### src/rtl/clock_edge_tracker.sv
// Tracks a slow clock-like input in the fast clock domain: edge strobes, period measurement, lock.
// Define CLOCK_EDGE_TRACKER_HIGH_TIME_EN to build the rise-to-fall high_time counter.
module clock_edge_tracker #(
  parameter int unsigned SYNC_STAGES = 2,
  parameter int unsigned CNT_W       = 16,
  parameter int unsigned LOCK_COUNT  = 4,
  parameter int unsigned TOL         = 1,
  parameter int unsigned MAX_PERIOD  = 65535
) (
  input  logic             clock,
  input  logic             reset,
  input  logic             in_clock,
  output logic             rise_pulse,
  output logic             fall_pulse,
  output logic [CNT_W-1:0] period,
  output logic             period_valid,
  output logic             locked,
  output logic             timeout,
  output logic [CNT_W-1:0] high_time
);

  localparam int unsigned MatchW = $clog2(LOCK_COUNT + 1);
  localparam int unsigned ArmW   = $clog2(SYNC_STAGES + 2);

  localparam logic [1:0] StIdle    = 2'd0;
  localparam logic [1:0] StAcquire = 2'd1;
  localparam logic [1:0] StLocked  = 2'd2;

  localparam logic [CNT_W-1:0]  CntMax    = CNT_W'(MAX_PERIOD - 1);
  localparam logic [ArmW-1:0]   ArmDone   = ArmW'(SYNC_STAGES + 1);
  localparam logic [MatchW-1:0] LockMatch = MatchW'(LOCK_COUNT);
  localparam logic [CNT_W:0]    TolW      = (CNT_W + 1)'(TOL);

  logic [SYNC_STAGES-1:0] sync_q;
  logic                   prev_q;
  logic [ArmW-1:0]        arm_q;
  logic                   rise_q, fall_q;
  logic                   sync_w, armed;

  logic [1:0]        state_q, state_d;
  logic [CNT_W-1:0]  cnt_q, cnt_d;
  logic [CNT_W-1:0]  ref_q, ref_d;
  logic [CNT_W-1:0]  period_q, period_d;
  logic [MatchW-1:0] match_q, match_d, match_inc;
  logic              valid_q, valid_d;
  logic              locked_q, locked_d;
  logic [CNT_W:0]    meas, diff;
  logic              in_tol, tmo;

  assign sync_w = sync_q[SYNC_STAGES-1];
  assign armed  = (arm_q == ArmDone);

  // Edge detection stays disarmed until the synchronizer has flushed post-reset.
  always_ff @(posedge clock or negedge reset) begin
    if (!reset) begin
      sync_q <= '0;
      prev_q <= 1'b0;
      arm_q  <= '0;
      rise_q <= 1'b0;
      fall_q <= 1'b0;
    end else begin
      sync_q <= {sync_q[SYNC_STAGES-2:0], in_clock};
      prev_q <= sync_w;
      if (!armed) arm_q <= arm_q + ArmW'(1);
      rise_q <= armed & sync_w & ~prev_q;
      fall_q <= armed & ~sync_w & prev_q;
    end
  end

  assign meas      = {1'b0, cnt_q} + (CNT_W + 1)'(1);
  assign diff      = (meas >= {1'b0, ref_q}) ? (meas - {1'b0, ref_q}) : ({1'b0, ref_q} - meas);
  assign in_tol    = (diff <= TolW);
  assign tmo       = (state_q != StIdle) && (cnt_q == CntMax);
  assign match_inc = match_q + MatchW'(1);

  always_comb begin
    state_d  = state_q;
    ref_d    = ref_q;
    period_d = period_q;
    match_d  = match_q;
    valid_d  = valid_q;
    locked_d = locked_q;

    if (state_q == StIdle || rise_q || tmo) begin
      cnt_d = '0;
    end else if (cnt_q != CntMax) begin
      cnt_d = cnt_q + CNT_W'(1);
    end else begin
      cnt_d = cnt_q;
    end

    // Timeout wins over a coincident rise, which is dropped.
    if (tmo) begin
      state_d  = StIdle;
      locked_d = 1'b0;
      valid_d  = 1'b0;
      period_d = '0;
      match_d  = '0;
    end else if (rise_q) begin
      case (state_q)
        StIdle: begin
          state_d = StAcquire;
          match_d = '0;
        end
        StAcquire: begin
          period_d = meas[CNT_W-1:0];
          if (!valid_q) begin
            valid_d = 1'b1;
            ref_d   = meas[CNT_W-1:0];
            match_d = '0;
          end else if (in_tol) begin
            match_d = match_inc;
            if (match_inc == LockMatch) begin
              state_d  = StLocked;
              locked_d = 1'b1;
            end
          end else begin
            ref_d   = meas[CNT_W-1:0];
            match_d = '0;
          end
        end
        StLocked: begin
          period_d = meas[CNT_W-1:0];
          if (!in_tol) begin
            state_d  = StAcquire;
            locked_d = 1'b0;
            ref_d    = meas[CNT_W-1:0];
            match_d  = '0;
          end
        end
        default: state_d = StIdle;
      endcase
    end
  end

  always_ff @(posedge clock or negedge reset) begin
    if (!reset) begin
      state_q  <= StIdle;
      cnt_q    <= '0;
      ref_q    <= '0;
      period_q <= '0;
      match_q  <= '0;
      valid_q  <= 1'b0;
      locked_q <= 1'b0;
    end else begin
      state_q  <= state_d;
      cnt_q    <= cnt_d;
      ref_q    <= ref_d;
      period_q <= period_d;
      match_q  <= match_d;
      valid_q  <= valid_d;
      locked_q <= locked_d;
    end
  end

  assign rise_pulse   = rise_q;
  assign fall_pulse   = fall_q;
  assign period       = period_q;
  assign period_valid = valid_q;
  assign locked       = locked_q;
  assign timeout      = tmo;

`ifdef CLOCK_EDGE_TRACKER_HIGH_TIME_EN
  logic [CNT_W-1:0] hcnt_q, high_q;
  logic             hseen_q;

  // hseen_q blocks a fall that has no rise behind it since the last idle.
  always_ff @(posedge clock or negedge reset) begin
    if (!reset) begin
      hcnt_q  <= '0;
      high_q  <= '0;
      hseen_q <= 1'b0;
    end else if (tmo) begin
      hcnt_q  <= '0;
      high_q  <= '0;
      hseen_q <= 1'b0;
    end else begin
      if (rise_q) begin
        hcnt_q  <= '0;
        hseen_q <= 1'b1;
      end else if (hseen_q && hcnt_q != '1) begin
        hcnt_q <= hcnt_q + CNT_W'(1);
      end
      if (fall_q && hseen_q) begin
        high_q <= (hcnt_q == '1) ? hcnt_q : hcnt_q + CNT_W'(1);
      end
    end
  end

  assign high_time = high_q;
`else
  assign high_time = '0;
`endif

endmodule

### config.mk
export PLATFORM = asap7
export DESIGN_NAME = clock_edge_tracker
export DESIGN_NICKNAME = d
export VERILOG_FILES = /design/src/rtl/clock_edge_tracker.sv
export SDC_FILE = /design/constraint.sdc
export NUM_CORES = 1
export LEC_CHECK = 0
export BUFFER_PORTS_ARGS = -buffer_cell BUFx2_ASAP7_75t_R
export CAP_MARGIN = 10
export CORE_MARGIN = 0.5
export CORE_UTILIZATION = 55
export CORNER = BC
export CTS_CLUSTER_SIZE = 14
export DETAILED_ROUTE_END_ITERATION = 7
export GPL_ROUTABILITY_DRIVEN = 0
export GPL_TIMING_DRIVEN = 0
export HOLD_SLACK_MARGIN = 5.0
export PLACE_DENSITY = 0.73
export RECOVER_POWER = 50
export SETUP_SLACK_MARGIN = 40.0
export SYNTH_ARGS = -nofsm -noshare
export SYNTH_HDL_FRONTEND = slang
export SYNTH_SLANG_ARGS = --single-unit
### constraint.sdc
# times in ps, capacitances in fF
create_clock -name clock -period 480 [get_ports clock]
set_input_delay 96 -clock clock [delete_from_list [all_inputs] [get_ports clock]]
set_output_delay 96 -clock clock [all_outputs]
set_load 1 [all_outputs]
Word level (Yosys, flattened, before mapping)
Cells that the tools add are included.
Operators by class
  add/sub/neg operators: 6
  $mul: 0
  div/mod/pow operators: 0
  magnitude comparators: 2
  eq/ne operators: 10
  shift-type cells: 0
  mux-type cells: 32
  bitwise gates (word level): 7
  reductions and logical operators: 19
Operators by type and width (count)
  16-bit two-way mux: 7
  16-bit one-hot mux with 2 select lines: 1
  16-bit by 1-bit adder with 17-bit output (second input constant): 1
  17-bit by 16-bit >= comparator with 1-bit output: 1
  17-bit by 1-bit <= comparator with 1-bit output (second input constant): 1
  17-bit two-way mux: 1
  16-bit by 17-bit subtractor with 17-bit output: 1
  17-bit by 16-bit subtractor with 17-bit output: 1
  16-bit by 1-bit adder with 16-bit output (second input constant): 1
  16-bit == test (second input constant): 1
  16-bit != test (second input constant): 1
  3-bit two-way mux: 5
  2-bit two-way mux: 6
  3-bit != test (second input constant): 4
  2-bit nonzero test: 6
  1-bit two-way mux: 9
  3-bit one-hot mux with 3 select lines: 1
  2-bit one-hot mux with 3 select lines: 1
  3-bit AND reduction: 2
  6-bit AND reduction: 1
  5-bit AND reduction: 1
  1-bit bitwise AND: 4
  2-bit == test (second input constant): 2
  2-bit AND reduction: 2
  12 further kinds: 15
Storage, ports and cells
  bits in registers: 62
  latch bits: 0
  memory bits (writable): 0
  ROM bits: 0
  input port bits: 3
  memories kept: 0

Longest topological paths before layout
  word-level depth: 9
  mapped depth: 17
  depth with buffers taken out: 14

Worst setup path after synthesis
No wires, ideal clock.
  path type: register to register
  start point: register cnt_q[3]
  end point: register ref_q[1]
  arrival time: 405.6 ps
  required time: 465.3 ps
  slack: 59.7 ps
  cell stages (with the launch flop): 18
  buffers on the path: 4
  clock period less this slack: 420.3 ps
  path through: DFFASRHQNx1 BUFx6f OR4x2 BUFx6f BUFx4f NOR3x1 XNOR2x2 OR4x1 OR5x1 AO21x2 AO21x1 AND4x1 AO32x1 OA211x2 AO21x2 BUFx3 NAND2x1 OA21x2
Between the ends
  cells in the longest elaborated chain, start to end: 7
  elaborated cells between the ends (all ways): 13
RTL lines
  start: declaration: RTL line 41  | logic [CNT_W-1:0] cnt_q, cnt_d;
  start signal: assignment: RTL line 147  | cnt_q <= cnt_d;
  16-bit by 1-bit adder with 17-bit output: RTL line 70  | assign meas = {1'b0, cnt_q} + (CNT_W + 1)'(1);
  16-bit by 17-bit subtractor with 17-bit output, or another cell as far along: RTL line 71  | assign diff = (meas >= {1'b0, ref_q}) ? (meas - {1'b0, ref_q}) : ({1'b0, ref_q} - meas);
  17-bit two-way mux: RTL line 71
  17-bit by 1-bit <= comparator with 1-bit output: RTL line 72  | assign in_tol = (diff <= TolW);
  16-bit two-way mux (2 in a row)
  16-bit one-hot mux with 2 select lines
  end signal: assignment: RTL line 148  | ref_q <= ref_d;
  end: declaration: RTL line 42  | logic [CNT_W-1:0] ref_q, ref_d;
Several ways; a longest one is shown, not always the timed one.
A chain may end at the register's enable or synchronous reset.

Worst setup path after layout
  start point: register cnt_q[3]
  end point: register ref_q[15]
Between the ends
  cells in the longest elaborated chain, start to end: 7
  elaborated cells between the ends (all ways): 13
RTL lines
  16-bit by 1-bit adder with 17-bit output: RTL line 70
  16-bit by 17-bit subtractor with 17-bit output, or another cell as far along: RTL line 71
  17-bit two-way mux: RTL line 71
  17-bit by 1-bit <= comparator with 1-bit output: RTL line 72
  16-bit two-way mux: RTL line 111, 124
  16-bit two-way mux: RTL line 107  | if (!valid_q) begin
  16-bit one-hot mux with 2 select lines: RTL line 100  | case (state_q)
Several ways; a longest one is shown, not always the timed one.

==> flow_results.xml <==
<?xml version="1.0" encoding="UTF-8"?>
<metrics>
  <group name="finish">
    <metric name="layout-area-overhead-vs-synth" unit="%">16.6</metric>
    <metric name="antenna-diode-count" unit="">0</metric>
    <metric name="final_cell_mix" unit="">66 x BUFx2_ASAP7_75t_R, 62 x DFFASRHQNx1_ASAP7_75t_R, 62 x TIEHIx1_ASAP7_75t_R</metric>
    <metric name="n_fill_cell" unit="">821</metric>
    <metric name="layout-drive-gt1-share" unit="%">43.4</metric>
    <metric name="layout.cells.most_common" unit="">BUFx2_ASAP7_75t_R</metric>
    <metric name="fin_nets" unit="">859</metric>
    <metric name="final_cells" unit="">951</metric>
  </group>
  <group name="setup_path">
    <metric name="reg2reg_slack" unit="ps">46</metric>
    <metric name="cp.depth" unit="">16</metric>
    <metric name="worst_r2r_path_depth" unit="">16</metric>
    <metric name="timing.critical_path.required" unit="ps">512</metric>
    <metric name="setup.worst_path.class" unit="">reg -&gt; reg</metric>
    <metric name="timing.critical_path.cells" unit="">BUFx6f, OR4x2, BUFx6f, OA211x2, OR5x1, OR4x1, OR5x1, AO21x2, AO21x1, AND4x1, AO32x1, OA211x2, AO21x2, BUFx6f, NAND2x1, OA21x2</metric>
    <metric name="worst_path_largest_cell_delay" unit="ps">43</metric>
    <metric name="crit_family" unit="">compound AO/OA/AOI/OAI gates</metric>
    <metric name="crit_fanout" unit="">8</metric>
    <metric name="timing.critical_path.from_type" unit="">register</metric>
    <metric name="reg2reg_to" unit="">ref_q[15]</metric>
    <metric name="worstPathArrival" unit="ps">466</metric>
    <metric name="worstSetupEndpointType" unit="">register</metric>
    <metric name="critical-path-top-cell-by-count" unit="">BUFx6f_ASAP7_75t_R</metric>
    <metric name="timing.critical_path.slowest_stage_cell" unit="">DFFASRHQNx1_ASAP7_75t_R</metric>
    <metric name="worst-path-buf-inv" unit="">3</metric>
    <metric name="launch_instance_of_the_worst_register_to_register_path" unit="">cnt_q[3]</metric>
  </group>
  <group name="drt">
    <metric name="drt_drc_violations_left" unit="">0</metric>
    <metric name="drt_first_iter_violations" unit="">184</metric>
    <metric name="route.detailed.wl_per_inst" unit="um">1.96</metric>
    <metric name="routed_via_density" unit="">7.30</metric>
    <metric name="detail_route.wirelength" unit="um">1860</metric>
    <metric name="drtPass1Iterations" unit="">4</metric>
    <metric name="vias" unit="">6945</metric>
    <metric name="postRouteAntennaNets" unit="">0</metric>
  </group>
  <group name="floorplan">
    <metric name="initial_core_utilization" unit="%">56.6</metric>
    <metric name="placeableCoreArea" unit="sq um">157</metric>
    <metric name="die_width" unit="um">13.7</metric>
    <metric name="die_area" unit="sq um">188</metric>
    <metric name="ioPinCount" unit="">40</metric>
    <metric name="placementRows" unit="">46</metric>
    <metric name="die_outline_height" unit="um">13.7</metric>
  </group>
  <group name="clock_network">
    <metric name="clk_pin_slew_worst_paths" unit="ps">15</metric>
    <metric name="worst_skew_pair.late_latency" unit="ps">45</metric>
    <metric name="max-clock-path-buffers" unit="">2</metric>
    <metric name="cts.htree.levels" unit="">3</metric>
    <metric name="cts_tree" unit="">done</metric>
    <metric name="cts.sinks" unit="">62</metric>
    <metric name="clock_tree_root_buffer_cell" unit="">BUFx4_ASAP7_75t_R</metric>
    <metric name="tritoncts.num_buffers" unit="">9</metric>
  </group>
  <group name="pwr">
    <metric name="cellPowerDensity" unit="nW/um^2">12500</metric>
    <metric name="power.internal" unit="uW">767</metric>
    <metric name="design_power_total" unit="mW">1.30</metric>
    <metric name="ir_worst_vdd" unit="uV">2860</metric>
    <metric name="power_frac_seq" unit="%">18.2</metric>
    <metric name="power.combinational.fraction" unit="%">68.2</metric>
    <metric name="p_leak" unit="nW">67.0</metric>
    <metric name="pwr-share-clk" unit="%">13.6</metric>
    <metric name="sw_frac_of_total" unit="%">40.7</metric>
    <metric name="netSwitchingPower" unit="uW">528</metric>
  </group>
  <group name="global_routing">
    <metric name="grt_pass1_vias" unit="">5999</metric>
    <metric name="maximum_number_of_pins_on_one_net_before_global_route_repair" unit="">63</metric>
    <metric name="use_m3" unit="%">24.0</metric>
    <metric name="gr-usage-m2" unit="%">28.6</metric>
    <metric name="grt.total_usage" unit="%">11.7</metric>
    <metric name="globalRoute.totalOverflow" unit="">0</metric>
    <metric name="grt_pass1_wl" unit="um">2890</metric>
    <metric name="grt.busiest_layer" unit="">M2</metric>
    <metric name="grtUsagem4" unit="%">1.92</metric>
  </group>
  <group name="synthesis">
    <metric name="synth_area_leader_cell" unit="">DFFASRHQNx1_ASAP7_75t_R</metric>
    <metric name="synth-async-reset-ratio" unit="%">100</metric>
    <metric name="post_synth.cell_area_avg" unit="sq um">0.127</metric>
    <metric name="synthXorXnorAreaFrac" unit="%">9.21</metric>
    <metric name="synth.top_cell.area_share" unit="%">26.5</metric>
    <metric name="seq_area_frac_synth" unit="%">26.5</metric>
    <metric name="post_synth_num_cell_types" unit="">45</metric>
    <metric name="ys_top_cells_by_area" unit="">DFFASRHQNx1_ASAP7_75t_R 26%, XNOR2x2_ASAP7_75t_R 6.5%, AND2x2_ASAP7_75t_R 5.9%</metric>
    <metric name="synth-adder-area-share" unit="%">2.68</metric>
    <metric name="ys_dominant_reg_cell" unit="">DFFASRHQNx1_ASAP7_75t_R</metric>
    <metric name="synth_compound_area_share" unit="%">25.6</metric>
    <metric name="simple_gate_share_of_the_synthesized_area" unit="%">28.0</metric>
    <metric name="synth_comb_area_leader" unit="">simple AND/OR/NAND/NOR gates</metric>
    <metric name="yosys_warnings" unit="">1</metric>
    <metric name="yosys_register_bits" unit="">62</metric>
    <metric name="post_synth_instance_area" unit="sq um">88.8</metric>
    <metric name="netlist_instances" unit="">697</metric>
  </group>
  <group name="worst_hold_path">
    <metric name="worst_hold_path.endpoint" unit="">sync_q[1]</metric>
    <metric name="hold_class" unit="">reg -&gt; reg</metric>
    <metric name="min_path_cells" unit="">1</metric>
    <metric name="timing.hold.worst.start" unit="">sync_q[0]</metric>
  </group>
  <group name="timing">
    <metric name="fmax" unit="GHz">2.30</metric>
    <metric name="post_route_clock_skew" unit="ps">2.73</metric>
    <metric name="slew_headroom" unit="%">32.8</metric>
    <metric name="rsz0062_at_grt" unit="">false</metric>
    <metric name="timing.final.setup_violations" unit="">0</metric>
    <metric name="maxSlewViolCount" unit="">0</metric>
    <metric name="period_share" unit="%">90.5</metric>
    <metric name="timing_worst_slew_pin_value" unit="ps">215</metric>
    <metric name="hold_viol_final" unit="">0</metric>
    <metric name="fin_setup_tns" unit="ps">0</metric>
    <metric name="period_minus_slack" unit="ps">434</metric>
  </group>
  <group name="place">
    <metric name="placed_cells" unit="">888</metric>
    <metric name="dp.final_hpwl" unit="um">1450</metric>
    <metric name="io_buffers" unit="">23</metric>
  </group>
  <group name="run">
    <metric name="cap_violations" unit="">0</metric>
  </group>
  <group name="outcome">
    <metric name="outcome" unit="">finished, final reports clean</metric>
  </group>
</metrics>
## synthesized netlist by cell type (all sizes together), types with 10 or more instances
library cell   n
AND2          60
AND3          20
AND4          19
AO21          50
AOI21         20
BUF           54
DFFASRHQN     62
INV           62
MAJ           15
NAND2         46
NOR2          45
OA21          36
OA211         22
OAI21         10
OR2           18
OR3           18
OR4           15
XNOR2         36
XOR2          15
## worst max path at each step
stage | to | slack (ps) | from
floorplan | ref_q[1] | 60 | cnt_q[3]
finish | ref_q[15] | 46 | cnt_q[3]
global placement | ref_q[1] | 26 | cnt_q[4]
CTS | state_q[1] | 41 | cnt_q[0]
detailed placement | ref_q[1] | 22 | cnt_q[4]
global route | ref_q[15] | 38 | cnt_q[0]
## worst reg2reg max path, delay by kind of cell, from the launching register on
family	cells	stage delay [ps]
flops	1	43
simple gates	6	159
compound gates	7	161
buf+inv	3	57
## metrics by stage
step	hold slack, ps	worst slack (ps)	util, %	area [sq um]
6_report	30.7	45.6	66.0	104
5_1_grt	32.0	38.5	66.0	104
3_5_place_dp	32.6	21.8	61.5	96.5
3_3_place_gp	32.0	25.7	61.5	96.5
2_1_floorplan	30.8	59.7	-	92.2
4_1_cts	31.3	40.6	63.4	99.5
## repair_timing
action | CTS | global route
setup buffers | 9 | 35
gates resized for setup | 3 | 16
cloned | 0 | 3
setup endpoints to repair | 18 | 18
pin swaps | 3 | 23
hold buffers | 0 | 0
## state kept, by name, summed over array words and instances, names as in the netlist
name          cells
fall_pulse        1
sync_q            2
arm_q             2
prev_q            1
period_valid      1
ref_q            16
match_q           3
cnt_q            16
locked            1
period           16
state_q           2
rise_pulse        1
## kinds of logic after synthesis
family,after synthesis
xor gates and xnor gates,51
buffers and inverters,116
AOI/OAI and AO/OA,185
adders and majority gates,17
DFF,62
other,2
and+or+nand+nor,264
## per-layer routing
| metal | vias up | wire length, um |
|---|---|---|
| M7 | - | 0 |
| M5 | 0 | 27 |
| M6 | 0 | 0 |
| M4 | 27 | 188 |
| M3 | 450 | 958 |
| M1 | 2647 | - |
| M2 | 3821 | 689 |
## final cells by class
type / instances / area [sq um] / share of cell area (%)
clock inverter: 1 / 0.0729 / 0.0704
buffer: 54 / 4.84 / 4.67
tie: 78 / 3.41 / 3.29
sequential: 62 / 23.5 / 22.7
inverter: 62 / 2.73 / 2.63
tap: 92 / 2.68 / 2.59
multi-input combinational: 517 / 58.3 / 56.3
clock buffer: 15 / 2.04 / 1.97
timing repair buffer: 70 / 5.96 / 5.76
## power groups by stage
stage / clock, mW / sequential (mW) / combinational, mW
6_report: 0.176 / 0.235 / 0.883
5_1_grt: 0.185 / 0.237 / 0.914
4_1_cts: 0.177 / 0.235 / 0.844
3_5_place_dp: 0 / 0.239 / 0.832
3_3_place_gp: 0 / 0.238 / 0.823
2_1_floorplan: 0 / 0.234 / 0.744
Power figures use the tool's default switching activity.
